<file path="config.mk">
export PLATFORM = asap7
export DESIGN_NAME = fib_stack
export DESIGN_NICKNAME = d
export VERILOG_FILES = /design/src/rtl/fib_stack.sv
export SDC_FILE = /design/constraint.sdc
export NUM_CORES = 1
export LEC_CHECK = 0
export BUFFER_PORTS_ARGS = -buffer_cell BUFx2_ASAP7_75t_R
export CAP_MARGIN = 20
export CELL_PAD_IN_SITES_DETAIL_PLACEMENT = 1
export CELL_PAD_IN_SITES_GLOBAL_PLACEMENT = 1
export CORE_MARGIN = 1
export CORE_UTILIZATION = 55
export CORNER = WC
export DETAILED_ROUTE_END_ITERATION = 7
export GPL_TIMING_DRIVEN = 1
export HOLD_SLACK_MARGIN = 5.0
export PLACE_DENSITY = 0.91
export RECOVER_POWER = 25
export SYNTH_ARGS = -nofsm -noshare
export SYNTH_HDL_FRONTEND = slang
export SYNTH_SLANG_ARGS = --single-unit
</file>
<file path="constraint.sdc">
# times in ps, capacitances in fF
create_clock -name clk -period 1190 [get_ports clk]
set_input_delay 238 -clock clk [delete_from_list [all_inputs] [get_ports clk]]
set_output_delay 238 -clock clk [all_outputs]
set_load 1 [all_outputs]
</file>
<file path="src/rtl/fib_stack.sv">
// fib_stack: handshaked LIFO frame stack for the Fibonacci controller
// Ports: clk/rst (sync, active-high); pushSig/popSig/pushData request side, held until readySig;
// popData last popped frame; readySig one-cycle completion pulse; count/empty/full occupancy;
// ovf/udf sticky error flags, cleared only by rst.
module fib_stack #(
    parameter int WIDTH = 16,
    parameter int DEPTH = 16
) (
    input  logic                   clk,
    input  logic                   rst,
    input  logic                   pushSig,
    input  logic                   popSig,
    input  logic [WIDTH-1:0]       pushData,
    output logic [WIDTH-1:0]       popData,
    output logic                   readySig,
    output logic [$clog2(DEPTH):0] count,
    output logic                   empty,
    output logic                   full,
    output logic                   ovf,
    output logic                   udf
);
    localparam int AW = $clog2(DEPTH);
    localparam int CW = AW + 1;
    typedef enum logic [1:0] {IDLE, ACCESS, DONE} state_t;
    state_t           state_q, state_d;
    logic             push_q, push_d, pop_q, pop_d;
    logic [WIDTH-1:0] data_q, data_d, pop_data_q, pop_data_d;
    logic [CW-1:0]    count_q, count_d;
    logic             ready_q, ready_d, ovf_q, ovf_d, udf_q, udf_d;
    logic             wr_en;
    logic [AW-1:0]    wr_idx, rd_idx;
    logic [WIDTH-1:0] mem [DEPTH];
    assign empty    = count_q == '0;
    assign full     = count_q == CW'(DEPTH);
    assign wr_idx   = count_q[AW-1:0];
    assign rd_idx   = AW'(count_q - CW'(1));
    assign popData  = pop_data_q;
    assign readySig = ready_q;
    assign count    = count_q;
    assign ovf      = ovf_q;
    assign udf      = udf_q;
    always_comb begin
        state_d    = state_q;
        push_d     = push_q;
        pop_d      = pop_q;
        data_d     = data_q;
        pop_data_d = pop_data_q;
        count_d    = count_q;
        ovf_d      = ovf_q;
        udf_d      = udf_q;
        ready_d    = 1'b0;
        wr_en      = 1'b0;
        case (state_q)
            IDLE: if (pushSig || popSig) begin
                push_d  = pushSig;
                pop_d   = popSig;
                data_d  = pushData;
                state_d = ACCESS;
            end
            ACCESS: begin
                state_d = DONE;
                ready_d = 1'b1;
                // simultaneous push+pop is illegal: flag it, touch nothing else
                if (push_q && pop_q) udf_d = 1'b1;
                else if (push_q) begin
                    if (full) ovf_d = 1'b1;
                    else begin
                        wr_en   = 1'b1;
                        count_d = count_q + CW'(1);
                    end
                end else if (empty) begin
                    udf_d      = 1'b1;
                    pop_data_d = '0;
                end else begin
                    pop_data_d = mem[rd_idx];
                    count_d    = count_q - CW'(1);
                end
            end
            default: state_d = IDLE;
        endcase
    end
    always_ff @(posedge clk) begin
        if (rst) begin
            state_q    <= IDLE;
            count_q    <= '0;
            pop_data_q <= '0;
            ready_q    <= 1'b0;
            ovf_q      <= 1'b0;
            udf_q      <= 1'b0;
        end else begin
            state_q    <= state_d;
            count_q    <= count_d;
            pop_data_q <= pop_data_d;
            ready_q    <= ready_d;
            ovf_q      <= ovf_d;
            udf_q      <= udf_d;
        end
        push_q <= push_d;
        pop_q  <= pop_d;
        data_q <= data_d;
    end
    // storage is not reset; a reset during ACCESS suppresses the write
    always_ff @(posedge clk) begin
        if (wr_en && !rst) mem[wr_idx] <= data_q;
    end
endmodule

</file>
== After elaboration in Yosys (flattened, before gate mapping) ==
Memory sizes are Yosys's and may differ from the RTL's.
Index checks and enable logic that the tools add are counted.
W data, S select, Z words.

* Register bits after elaboration: 44
* RAM bits: 256
* Input bits: 20
* Word-level logic and storage cells: 48
* Memories: 1

{| class="wikitable"
|+ Memories
! name !! depth !! bits a word !! rd ports !! clocked after Yosys merged registers in !! wr ports !! line !! source
|-
| mem || 16 || 16 || 1 || 0 || 1 || 32 || <nowiki>logic [WIDTH-1:0] mem [DEPTH];</nowiki>
|}

* Add/sub/neg operators: 2
* Eq/ne operators: 6
* Multiplexer cells: 16
* Bitwise gates (word level): 2
* Reductions and logical operators: 12

{| class="wikitable"
|+ Operators with widths
! cell !! count
|-
| $mux W16 || 1
|-
| $mux W5 || 3
|-
| $mux W1 || 10
|-
| $reduce_and A4 Y1 || 2
|-
| $reduce_and A3 Y1 || 2
|-
| $add A5 B1 Y5 const B || 1
|-
| $eq A5 B5 Y1 const B || 1
|-
| $logic_not A5 Y1 || 1
|-
| $sub A5 B1 Y5 const B || 1
|-
| $ne A2 B1 Y1 const B || 2
|-
| $ne A2 B2 Y1 const B || 2
|-
| $pmux W2 S2 || 1
|-
| $eq A2 B1 Y1 const B || 1
|-
| $logic_and A1 B1 Y1 || 2
|-
| $logic_not A2 Y1 || 1
|-
| $mux W2 || 1
|-
| $not A1 Y1 || 2
|-
| $reduce_and A2 Y1 || 1
|-
| $reduce_bool A2 Y1 || 1
|-
| $logic_not A1 Y1 || 1
|-
| $logic_or A1 B1 Y1 || 1
|}

== Longest topological paths before layout ==
Gate-level depths: netlist of run 1.

* Depth after elaboration: 8
* Depth in mapped cells: 9

== Worst setup path before layout of run 1 ==
Ideal clock, no wire load.

* Kind: input-to-reg
* Start point: in rst
* End point: mem mem[3][0]
* Library setup time: 30.0 ps
* Data arrival time: 514.3 ps
* Data required time: 1160.0 ps
* Setup slack: 645.8 ps
* Stages: 8
* Path buffers: 2
* Cells stage by stage: INVx4 AND3x1 BUFx6f AND2x4 AND3x4 NAND2x1 BUFx6f AOI21x1

* Word-level cells in the longest chain between the ends: 4

{| class="wikitable"
|+ Ends and longest elaborated chain
! what !! line !! source
|-
| start: declaration || 10 || <nowiki>input logic rst,</nowiki>
|-
| $logic_not A1 Y1 || 104 || <nowiki>if (wr_en && !rst) mem[wr_idx] <= data_q;</nowiki>
|-
| $logic_and A1 B1 Y1 || 104 ||
|-
| $mux W1 || 104 ||
|-
| $mux W1 (implied by the code) || 104 ||
|-
| end: declaration || 32 ||
|}

No other way between the ends.

== Final worst setup path of run 1 ==
* Start point: reg count_q[1], in the netlist count[1]
* End point: mem mem[7][9]

* Word-level cells in the longest chain between the ends: 8

{| class="wikitable"
|+ Ends and longest elaborated chain
! what !! line !! source
|-
| start: declaration || 28 || <nowiki>logic [CW-1:0] count_q, count_d;</nowiki>
|-
| start signal: assignment || 92 || <nowiki>count_q <= count_d;</nowiki>
|-
| $eq A5 B5 Y1 || 34 || <nowiki>assign full = count_q == CW'(DEPTH);</nowiki>
|-
| $mux W1 || 66 || <nowiki>if (full) ovf_d = 1'b1;</nowiki>
|-
| $mux W1 || 65 || <nowiki>else if (push_q) begin</nowiki>
|-
| $mux W1 || 64 || <nowiki>if (push_q && pop_q) udf_d = 1'b1;</nowiki>
|-
| $mux W1 || 53 || <nowiki>case (state_q)</nowiki>
|-
| $logic_and A1 B1 Y1 || 104 ||
|-
| $mux W1 || 104 ||
|-
| $mux W1 (implied by the code) || 104 ||
|}

Parallel ways exist; a longest one is shown, timed or not.

==> impl_metrics.tcl, run 1 <==
set metrics [dict create \
    status "finished with violations" \
    violations "max-slew violations" \
    htreeDepth 2 \
    path_cells "INVx3 > AND3x1 > NAND2x1 > BUFx2 > AOI21x1" \
    cp_top_family "simple AND/OR/NAND/NOR gates" \
    yosysWarnings 1 \
    synth_nets 1527 \
    clock.fmax_mhz 1028 \
    switching_share_pct 27.65 \
    switchingPower_uw 157.3 \
    min_period_ps 972.8 \
    die_area_um2 456.2 \
    synth_cell_types 33 \
    num_io_pins 46 \
    gp_congestion 0.5741 \
    grt_pass1_wl_um 7448 \
    worstPathArrival_ps 1089 \
    cts_buffers 38 \
    crit_path_max_fanout 54 \
    syn_area_um2 206.1 \
    post-route-drc-count 0 \
    finalCritPeriodShare_pct 81.75 \
    rsz0062_at_grt "false" \
    num-nets-final 1480 \
    overflow 0 \
    crit_buf_inv 2 \
    critical-path-max-stage-delay_ps 299 \
    io_buffer_count 45 \
    finalSetupViolCount 0 \
    die_x_um 21.36 \
    p_int_uw 408.9 \
    endpoint_kind "flip-flop" \
    antenna_cells 0 \
    dp_slack_ps 365.6 \
    track_usage_pct 12.97 \
    coreArea_um2 370.6 \
    die_h_um 21.36 \
    vias_per_cell 8.653 \
    cts_resized 0 \
    relSlewSlack_pct -92.90 \
    worst_slack_ps 217.2 \
    criticalPathCategory "reg -> reg" \
    cp-start-kind "flip-flop" \
    cts_tree "built" \
    drt_iter0_drc 404 \
    hold_viol 0 \
    dp_hpwl_um 3158 \
    clk_path_buf_depth 3 \
    first_pass_iters 4 \
    setup_tns_ps 0 \
    holdWs_ps 75.73 \
    clkTransAtPathRegs_ps 23 \
    p_leak_uw 2.774 \
    seqPwrFrac_pct 49.8 \
    cp.required_ps 1306 \
    area_growth_syn_to_layout_pct 1.160 \
    ys_seq_area_share_pct 42.44 \
    power_density_mw_per_mm2 2729 \
    cts_sinks 300 \
    irDropWorstVdd_mv 1.021 \
    synth_seq_cells 300 \
    syn_avg_cell_area_um2 0.1368 \
    num_vias 14050 \
    p_comb_share_pct 17.4 \
    hold_buffers 0 \
    post-cts-setup-buffers 0 \
    wl_per_cell_um 3.017 \
    clk_latency_ps 145 \
    clock_power_share_pct 32.8 \
    drive_gt1_share_pct 24.43 \
    grt_pass1_vias 13250 \
    skew_ps 10.64 \
    synthCells 1507 \
    ant_nets 0 \
    slowest_stage "AND3x1" \
    rows 71 \
    max_cap_violations 0 \
    min_path_type "reg -> reg" \
    p_total_uw 569.0 \
    worst_pin_slew_ps 617.3 \
    maxSlewViolCount 50 \
    start_util_pct 55.62 \
    drt_wl_total_um 4899 \
    worst-r2r-setup-slack_ps 217 \
    grt_max_degree 55 \
    cts_root_buf "BUFx4" \
]
## power groups by stage
stage               clock (uW)  combinational [uW]  sequential (uW)
floorplan                    0                91.4              281
global placement             0                97.3              291
detailed placement           0                98.7              291
CTS                        186                99.2              283
global route               195                 103              284
finish                     187                99.1              283
## stage by stage
step                      utilization, %  std cells  cell area (um^2)
after floorplan                        -       1507             206.1
after global placement             54.01       1562             200.1
after detailed placement           54.01       1562             200.1
after CTS                          56.36       1624             208.9
after global routing               56.27       1624             208.5
final                              56.27       1624             208.5
## worst register-to-register path: stages (launching register included)
cell and delay, ps:
DFFHQNx3 197, INVx3 141, AND3x1 309, NAND2x1 165, BUFx2 97, AOI21x1 37
## cells in the final DEF, fill, tap and decap left out, types with 2 or more instances in the layout
| cell | n |
|---|---|
| AO22x2 | 16 |
| NAND2x2 | 2 |
| AOI21x1 | 258 |
| OA21x2 | 3 |
| AO21x1 | 86 |
| AND3x1 | 313 |
| INVx1 | 29 |
| NAND2x1 | 31 |
| DFFHQNx3 | 2 |
| OR5x1 | 33 |
| AND2x2 | 187 |
| INVx3 | 3 |
| OA211x2 | 2 |
| AO221x1 | 33 |
| OR4x1 | 5 |
| OR3x1 | 4 |
| AND4x1 | 2 |
| BUFx3 | 3 |
| BUFx4f | 6 |
| BUFx2 | 87 |
| BUFx4 | 5 |
| AND2x4 | 2 |
| XNOR2x2 | 4 |
| NOR2x1 | 22 |
| BUFx8 | 36 |
| OAI21x1 | 3 |
| DFFHQNx1 | 298 |
## Yosys cell counts
cell type  number  share of area [%]
AO32x1          1              0.057
AND3x4          2               0.20
BUFx12f        14                1.8
AND5x2          1               0.14
OA211x2         2               0.11
BUFx4f          3               0.17
OR3x1           4               0.17
XOR2x2          1              0.078
INVx4           1              0.042
AOI211x1        1              0.085
NAND2x1        31                1.3
AO21x1         86                3.6
AND3x2          1              0.050
AO221x1        33                2.3
AOI21x1       258                 15
BUFx3          29                1.2
AND2x4          2               0.14
INVx2           2              0.057
AND3x1        312                 13
AND4x1          2              0.099
AO22x2         16                1.1
OR5x1          33                1.9
OAI21x1         3               0.17
OR4x1           5               0.25
NAND2x2         2               0.14
XNOR2x2         4               0.31
BUFx6f         10               0.71
BUFx2         108                3.8
NOR2x1         22               0.93
INVx1          28               0.59
OA21x2          3               0.15
AND2x2        187                7.9
DFFHQNx1      300                 42
## final timing paths
| check | to | depth (start not counted) | startpoint |
|---|---|---|---|
| min | mem[12][2]$_DFFE_PP_ | 1 | mem[12][2]$_DFFE_PP_ |
| min reg2reg | mem[12][2]$_DFFE_PP_ | 1 | mem[12][2]$_DFFE_PP_ |
| max reg2reg | mem[7][9]$_DFFE_PP_ | 5 | count[1]$_SDFFE_PP0P_ |
| max | mem[7][9]$_DFFE_PP_ | 5 | count[1]$_SDFFE_PP0P_ |
## area by class of cell
cell class / count / area, um^2
Inverter: 31 / 1.414
Clock inverter: 1 / 0.07290
Fill cell: 2454 / 162.1
Tap cell: 142 / 4.141
Sequential cell: 300 / 87.54
Clock buffer: 61 / 8.661
Multi-Input combinational cell: 1012 / 101.0
Timing Repair Buffer: 77 / 5.657
## per-layer routing
metal | GRT usage (%) | vias up | wire [um]
M7 | 0 | - | 0
M3 | 27.40 | 965 | 2487
M6 | 0 | 0 | 0
M5 | 2.122 | 2 | 106
M2 | 29.46 | 7801 | 1719
M1 | - | 5177 | -
M4 | 3.838 | 108 | 585
## cell families (layout without fill, tap and decap cells)
| group | after synthesis | after routing | share of synthesized area (%) |
|---|---|---|---|
| AOI/OAI and AO/OA | 403 | 403 | 22.29 |
| xor gates and xnor gates | 5 | 5 | 0.3890 |
| buffers and inverters | 195 | 170 | 8.403 |
| DFF | 300 | 300 | 42.44 |
| and+or+nand+nor | 604 | 604 | 26.48 |
## sequential cells by signal, summed over array words and instances (netlist names)
name	cells
mem	256
data_q	16
popData	16
count	5
state_q	2
ovf	1
pop_q	1
push_q	1
readySig	1
udf	1
No activity file was read; power rests on OpenSTA's default activity.
==> run 2, diff against run 1 <==
CORE_UTILIZATION = 51   (was 55)
PLACE_DENSITY = 0.85   (was 0.91)
clock period = 1000 ps   (was 1190 ps; I/O delays follow)
==> run 2 against run 1 <==
Net effect: the flow now finishes without violations; sequential power up 18%; flip-flop and latch count is the same; die area rose by 7.1%; sequential share of layout area is 0.17 points lower; first-iteration DRC count is 6.4% lower; via count barely moved; utilization shrank 4.0 points; hold slack better by 0.41 ps; design area is 0.41% higher; critical path depth grew 1; largest cell class unchanged.
==> impl_metrics.tcl, run 2 (synthesis gave the netlist of run 1 again) <==
set metrics [dict create \
    status "completed" \
    ant_nets 0 \
    antenna_cells 0 \
    gp_congestion 0.5739 \
    die_h_um 22.10 \
    overflow 0 \
    endpoint_kind "flip-flop" \
    finalCritPeriodShare_pct 78.98 \
    crit_buf_inv 2 \
    rows 74 \
    vias_per_cell 8.585 \
    stdcell_count 1637 \
    power_density_mw_per_mm2 3265 \
    cts_tree "built" \
    wl_m2_um 1881 \
    relSlewSlack_pct 7.014 \
    path_cells "INVx3 > AND2x2 > AND3x2 > BUFx3 > AND3x1 > AOI21x1" \
    setup_tns_ps 0 \
    first_pass_iters 4 \
    min_period_ps 789.8 \
    grt_pass1_vias 12770 \
    criticalPathCategory "reg -> reg" \
    p_total_uw 683.6 \
    most-common-layout-cells "AND3x1, DFFHQNx1, AOI21x1" \
    irDropWorstVdd_mv 1.121 \
    post-place-cells 1570 \
    num_vias 14050 \
    dp_slack_ps 225.3 \
    cp.required_ps 1123 \
    clk_path_buf_depth 3 \
    num_io_pins 46 \
    die_x_um 22.10 \
    die_area_um2 488.6 \
    worst_pin_slew_ps 297.6 \
    max_cap_violations 0 \
    worst_slack_ps 210.2 \
    cts_root_buf "BUFx4" \
    final_common_cell "AND3x1" \
    dp_hpwl_um 3170 \
    regMostFlops "mem" \
    finalSetupViolCount 0 \
    drive_gt1_share_pct 24.85 \
    wl_per_cell_um 3.003 \
    p_leak_uw 2.784 \
    htreeDepth 2 \
    post-route-drc-count 0 \
    num-nets-final 1483 \
    cp-start-kind "flip-flop" \
    cts_buffers 39 \
    worstPathArrival_ps 912 \
    start_util_pct 51.50 \
    fin_util_pct 52.31 \
    min_path_type "reg -> reg" \
    dr_wl_m4_um 484 \
    largest_register_ffs 256 \
    coreArea_um2 400.3 \
    wl_m3_um 2443 \
    clk_latency_ps 141 \
    area_growth_syn_to_layout_pct 1.570 \
    drt_wl_total_um 4916 \
    cp_top_family "simple AND/OR/NAND/NOR gates" \
    slowest_stage "DFFHQNx3" \
    cts_sinks 300 \
    critical-path-max-stage-delay_ps 176 \
    skew_ps 11.57 \
    drt_iter0_drc 378 \
    cts_resized 0 \
    track_usage_pct 12.06 \
    hold_buffers 0 \
    clock.fmax_mhz 1266 \
    grt_pass1_wl_um 7380 \
    maxSlewViolCount 0 \
    grt_max_degree 53 \
    hold_viol 0 \
    io_buffer_count 45 \
    clkTransAtPathRegs_ps 22 \
    rsz0062_at_grt "false" \
    post-cts-setup-buffers 0 \
    crit_path_max_fanout 38 \
]
## run 2: cell count changes in the layout (fill, tap and decap cells not counted), sizes merged
| cell | before | now |
|---|---|---|
| BUF | 138 | 145 |
## run 2: final timing paths
check / end / depth (start not counted) / slack (ps) / start
max reg2reg: mem[14][10]$_DFFE_PP_ / 6 / 210 / count[1]$_SDFFE_PP0P_
min reg2reg: mem[6][11]$_DFFE_PP_ / 1 / 76 / mem[6][11]$_DFFE_PP_
min: mem[6][11]$_DFFE_PP_ / 1 / 76 / mem[6][11]$_DFFE_PP_
max: mem[14][10]$_DFFE_PP_ / 6 / 210 / count[1]$_SDFFE_PP0P_
## run 2: report_power, final
| part | leakage (uW) | internal, uW | switching [uW] |
|---|---|---|---|
| Sequential | 0.979 | 315 | 19.2 |
| Combinational | 1.64 | 48.7 | 69.8 |
| Clock | 0.162 | 128 | 100 |
| Total | 2.78 | 492 | 189 |
## run 2: layer usage
metal | GRT usage, % | up-vias | share of wire [%]
M4 | 2.306 | 104 | 9.8
M2 | 29.38 | 7923 | 38
M5 | 1.872 | 2 | 2.1
M3 | 24.92 | 838 | 50
M7 | 0 | - | 0
M6 | 0 | 0 | 0.041
M1 | - | 5187 | -
## run 2: final cells by class
class	instances	area, um^2
clock buffers	66	9.069
clock inverters	1	0.1021
fillers	2606	190.9
inverters	31	1.458
multi-input cells	1012	101.0
flip-flops and latches	300	87.54
well taps	148	4.316
repair buffers	79	5.847
## run 2: stage by stage
stage | cell area (um^2) | hold slack (ps)
after global placement | 200.5 | 75.33
after floorplan | 206.1 | 73.56
after detailed placement | 200.5 | 76.53
after CTS | 209.7 | 76.87
final | 209.4 | 76.14
after global routing | 209.4 | 78.36
==> run 3, diff against run 2 <==
ABC_AREA = 1   (was unset)
PLACE_DENSITY = 0.86   (was 0.85)
clock period = 785 ps   (was 1000 ps; I/O delays follow)
==> run 3 against run 2 <==
Net effect: non-clock buffer count rose by 35; clock power grew 24%; combinational power grew 98%; first-iteration DRC count is 15% lower; cell count up 37%; design area increased by 32%; routed wire length is 23% higher; worst setup slack lost 150 ps; die area up 27%; power is 38% higher; largest cell class unchanged; largest power group unchanged; highest routed layer is now M5.
==> impl_metrics.tcl, run 3 <==
set metrics [dict create \
    status "completed" \
    ant_nets 0 \
    overflow 0 \
    max_cap_violations 0 \
    syn_avg_cell_area_um2 0.1276 \
    post-route-drc-count 0 \
    r2r-start "count[0]$_SDFFE_PP0P_" \
    clk_path_buf_depth 3 \
    endpoint_kind "output port" \
    largest_register_ffs 256 \
    criticalPathCategory "reg -> out" \
    cp-start-kind "flip-flop" \
    ys.flop_type "DFFHQNx1" \
    critical-path-max-stage-delay_ps 182 \
    synth_cell_types 29 \
    rr_worst_depth 9 \
    min_period_ps 721.4 \
    yosysMostFrequentCell "NAND2x1" \
    min_path_type "in -> reg" \
    cts_sinks 300 \
    antenna_cells 0 \
    worst_slack_ps 63.64 \
    hold_buffers 0 \
    maxSlewViolCount 0 \
    die_x_um 24.91 \
    clk_latency_ps 127 \
    skew_ps 12.77 \
    worst_pin_slew_ps 297.3 \
    die_h_um 24.91 \
    worst-r2r-setup-slack_ps 71 \
    path_cells "INVx5 > BUFx6f > BUFx2" \
    cts_root_buf "BUFx8" \
    post-cts-setup-buffers 0 \
    gp_congestion 0.5646 \
    first_pass_iters 4 \
    grt_max_degree 54 \
    worstPathArrival_ps 564 \
    drt_iter0_drc 320 \
    drive_gt1_share_pct 9.662 \
    num-nets-final 2079 \
    p_leak_uw 3.032 \
    die_area_um2 620.5 \
    slowest_stage "DFFHQNx1" \
    hold_viol 0 \
    power_density_mw_per_mm2 3414 \
    coreArea_um2 518.1 \
    synth_nets 2117 \
    grt_pass1_vias 16640 \
    finalCritPeriodShare_pct 91.89 \
    p_total_uw 942.3 \
    most-common-layout-cells "NAND2x1, NAND3x1, DFFHQNx1" \
    yosysWarnings 1 \
    start_util_pct 51.67 \
    synth_seq_cells 300 \
    synth_top_area_share_pct 32.68 \
    cts_resized 0 \
    wl_per_cell_um 2.708 \
    rsz0062_at_grt "false" \
    syn_area_um2 267.7 \
    cp.required_ps 628 \
    regMostFlops "mem" \
    synth_async_sr_flop_share_pct 0 \
    grt_pass1_wl_um 9259 \
    irDropWorstVdd_mv 1.473 \
    crit_start "count[0]$_SDFFE_PP0P_" \
    setup_tns_ps 0 \
    dp_slack_ps 135.6 \
    num_vias 17550 \
    rows 84 \
    final_common_cell "NAND2x1" \
    track_usage_pct 11.82 \
    relSlewSlack_pct 7.104 \
    area_growth_syn_to_layout_pct 3.127 \
    htreeDepth 1 \
    num_io_pins 46 \
    ys_top_cells_by_count "NAND2x1, NAND3x1, DFFHQNx1" \
    cts_tree "built" \
    hold_depth 2 \
    vias_per_cell 7.840 \
    clkTransAtPathRegs_ps 25 \
    synth.top_cells.by_area "DFFHQNx1, NAND3x1, NAND2x1, OAI21x1, INVx1" \
    yosys.area.top_type "DFFHQNx1" \
    cts_buffers 18 \
    synthCells 2097 \
    crit_path_max_fanout 43 \
    drt_wl_total_um 6061 \
    finalSetupViolCount 0 \
    crit_end "count[0]" \
    ys_seq_area_share_pct 32.68 \
    io_buffer_count 45 \
    r2r_end "mem[2][4]$_DFFE_PP_" \
    clock.fmax_mhz 1386 \
    dp_hpwl_um 3983 \
]
run 3: cell count changes after synthesis, sizes merged, moves of 16 or more:
| cell | previous run | this run |
|---|---|---|
| AO221 | 33 | 0 |
| OAI22 | 0 | 16 |
| NOR2 | 22 | 44 |
| OAI21 | 3 | 295 |
| INV | 31 | 299 |
| OR5 | 33 | 0 |
| NAND2 | 33 | 459 |
| AOI21 | 258 | 69 |
| AND2 | 189 | 21 |
| AO21 | 86 | 45 |
| NAND3 | 0 | 336 |
| AND3 | 315 | 4 |
run 3: final cells by class:
type / instances / area (um^2)
repair buffers: 114 / 9.739
inverters: 299 / 13.37
clock buffers: 30 / 7.480
well taps: 168 / 4.899
fillers: 3486 / 242.0
multi-input cells: 1326 / 153.0
clock inverters: 1 / 0.07290
flip-flops and latches: 300 / 87.51
run 3: routing by layer:
metal / global-route usage (%) / routed length (um) / part of all wire, % / up-vias
M7: 0.02716 / 0 / 0 / -
M6: 0 / 0 / 0 / 0
M5: 1.442 / 81 / 1.3 / 0
M4: 1.752 / 561 / 9.3 / 73
M3: 25.94 / 3160 / 52 / 916
M2: 27.65 / 2257 / 37 / 9987
M1: - / - / - / 6570
run 3: report_power, final:
group	total [uW]	switching (uW)	internal [uW]
sequential	422	17.5	404
combinational	238	172	64.3
clock	282	127	155
run 3: how the worst min path moves through the flow:
stage	from	to	slack [ps]
after floorplan	mem[8][1]$_DFFE_PP_	mem[8][1]$_DFFE_PP_	74
final	rst	state_q[1]$_SDFFE_PP0P_	56
after detailed placement	mem[8][14]$_DFFE_PP_	mem[8][14]$_DFFE_PP_	77
after global placement	mem[8][4]$_DFFE_PP_	mem[8][4]$_DFFE_PP_	76
after CTS	rst	state_q[1]$_SDFFE_PP0P_	54
after global routing	rst	state_q[1]$_SDFFE_PP0P_	50
run 3: worst max-delay path: cells and delay by family (launching register included):
kind,cells,cell delay (ps)
buf+inv,3,219
flops,1,182
run 3: through the flow:
step | hold WS [ps] | utilization [%] | instance area [um^2] | std cells
floorplan | 74.40 | - | 267.7 | 2097
global placement | 76.24 | 51.85 | 268.6 | 2207
detailed placement | 77.12 | 51.85 | 268.6 | 2207
CTS | 53.62 | 53.31 | 276.2 | 2238
global route | 50.00 | 53.28 | 276.0 | 2238
finish | 56.10 | 53.28 | 276.0 | 2238
run 3: logic make-up (layout without fill, tap and decap cells):
logic type / count (synthesis) / after routing / synth area share [%]
buffers and inverters: 471 / 444 / 10.15
DFF: 300 / 300 / 32.68
xor gates and xnor gates: 4 / 4 / 0.2397
AOI/OAI and AO/OA: 439 / 439 / 18.75
and+or+nand+nor: 883 / 883 / 38.17
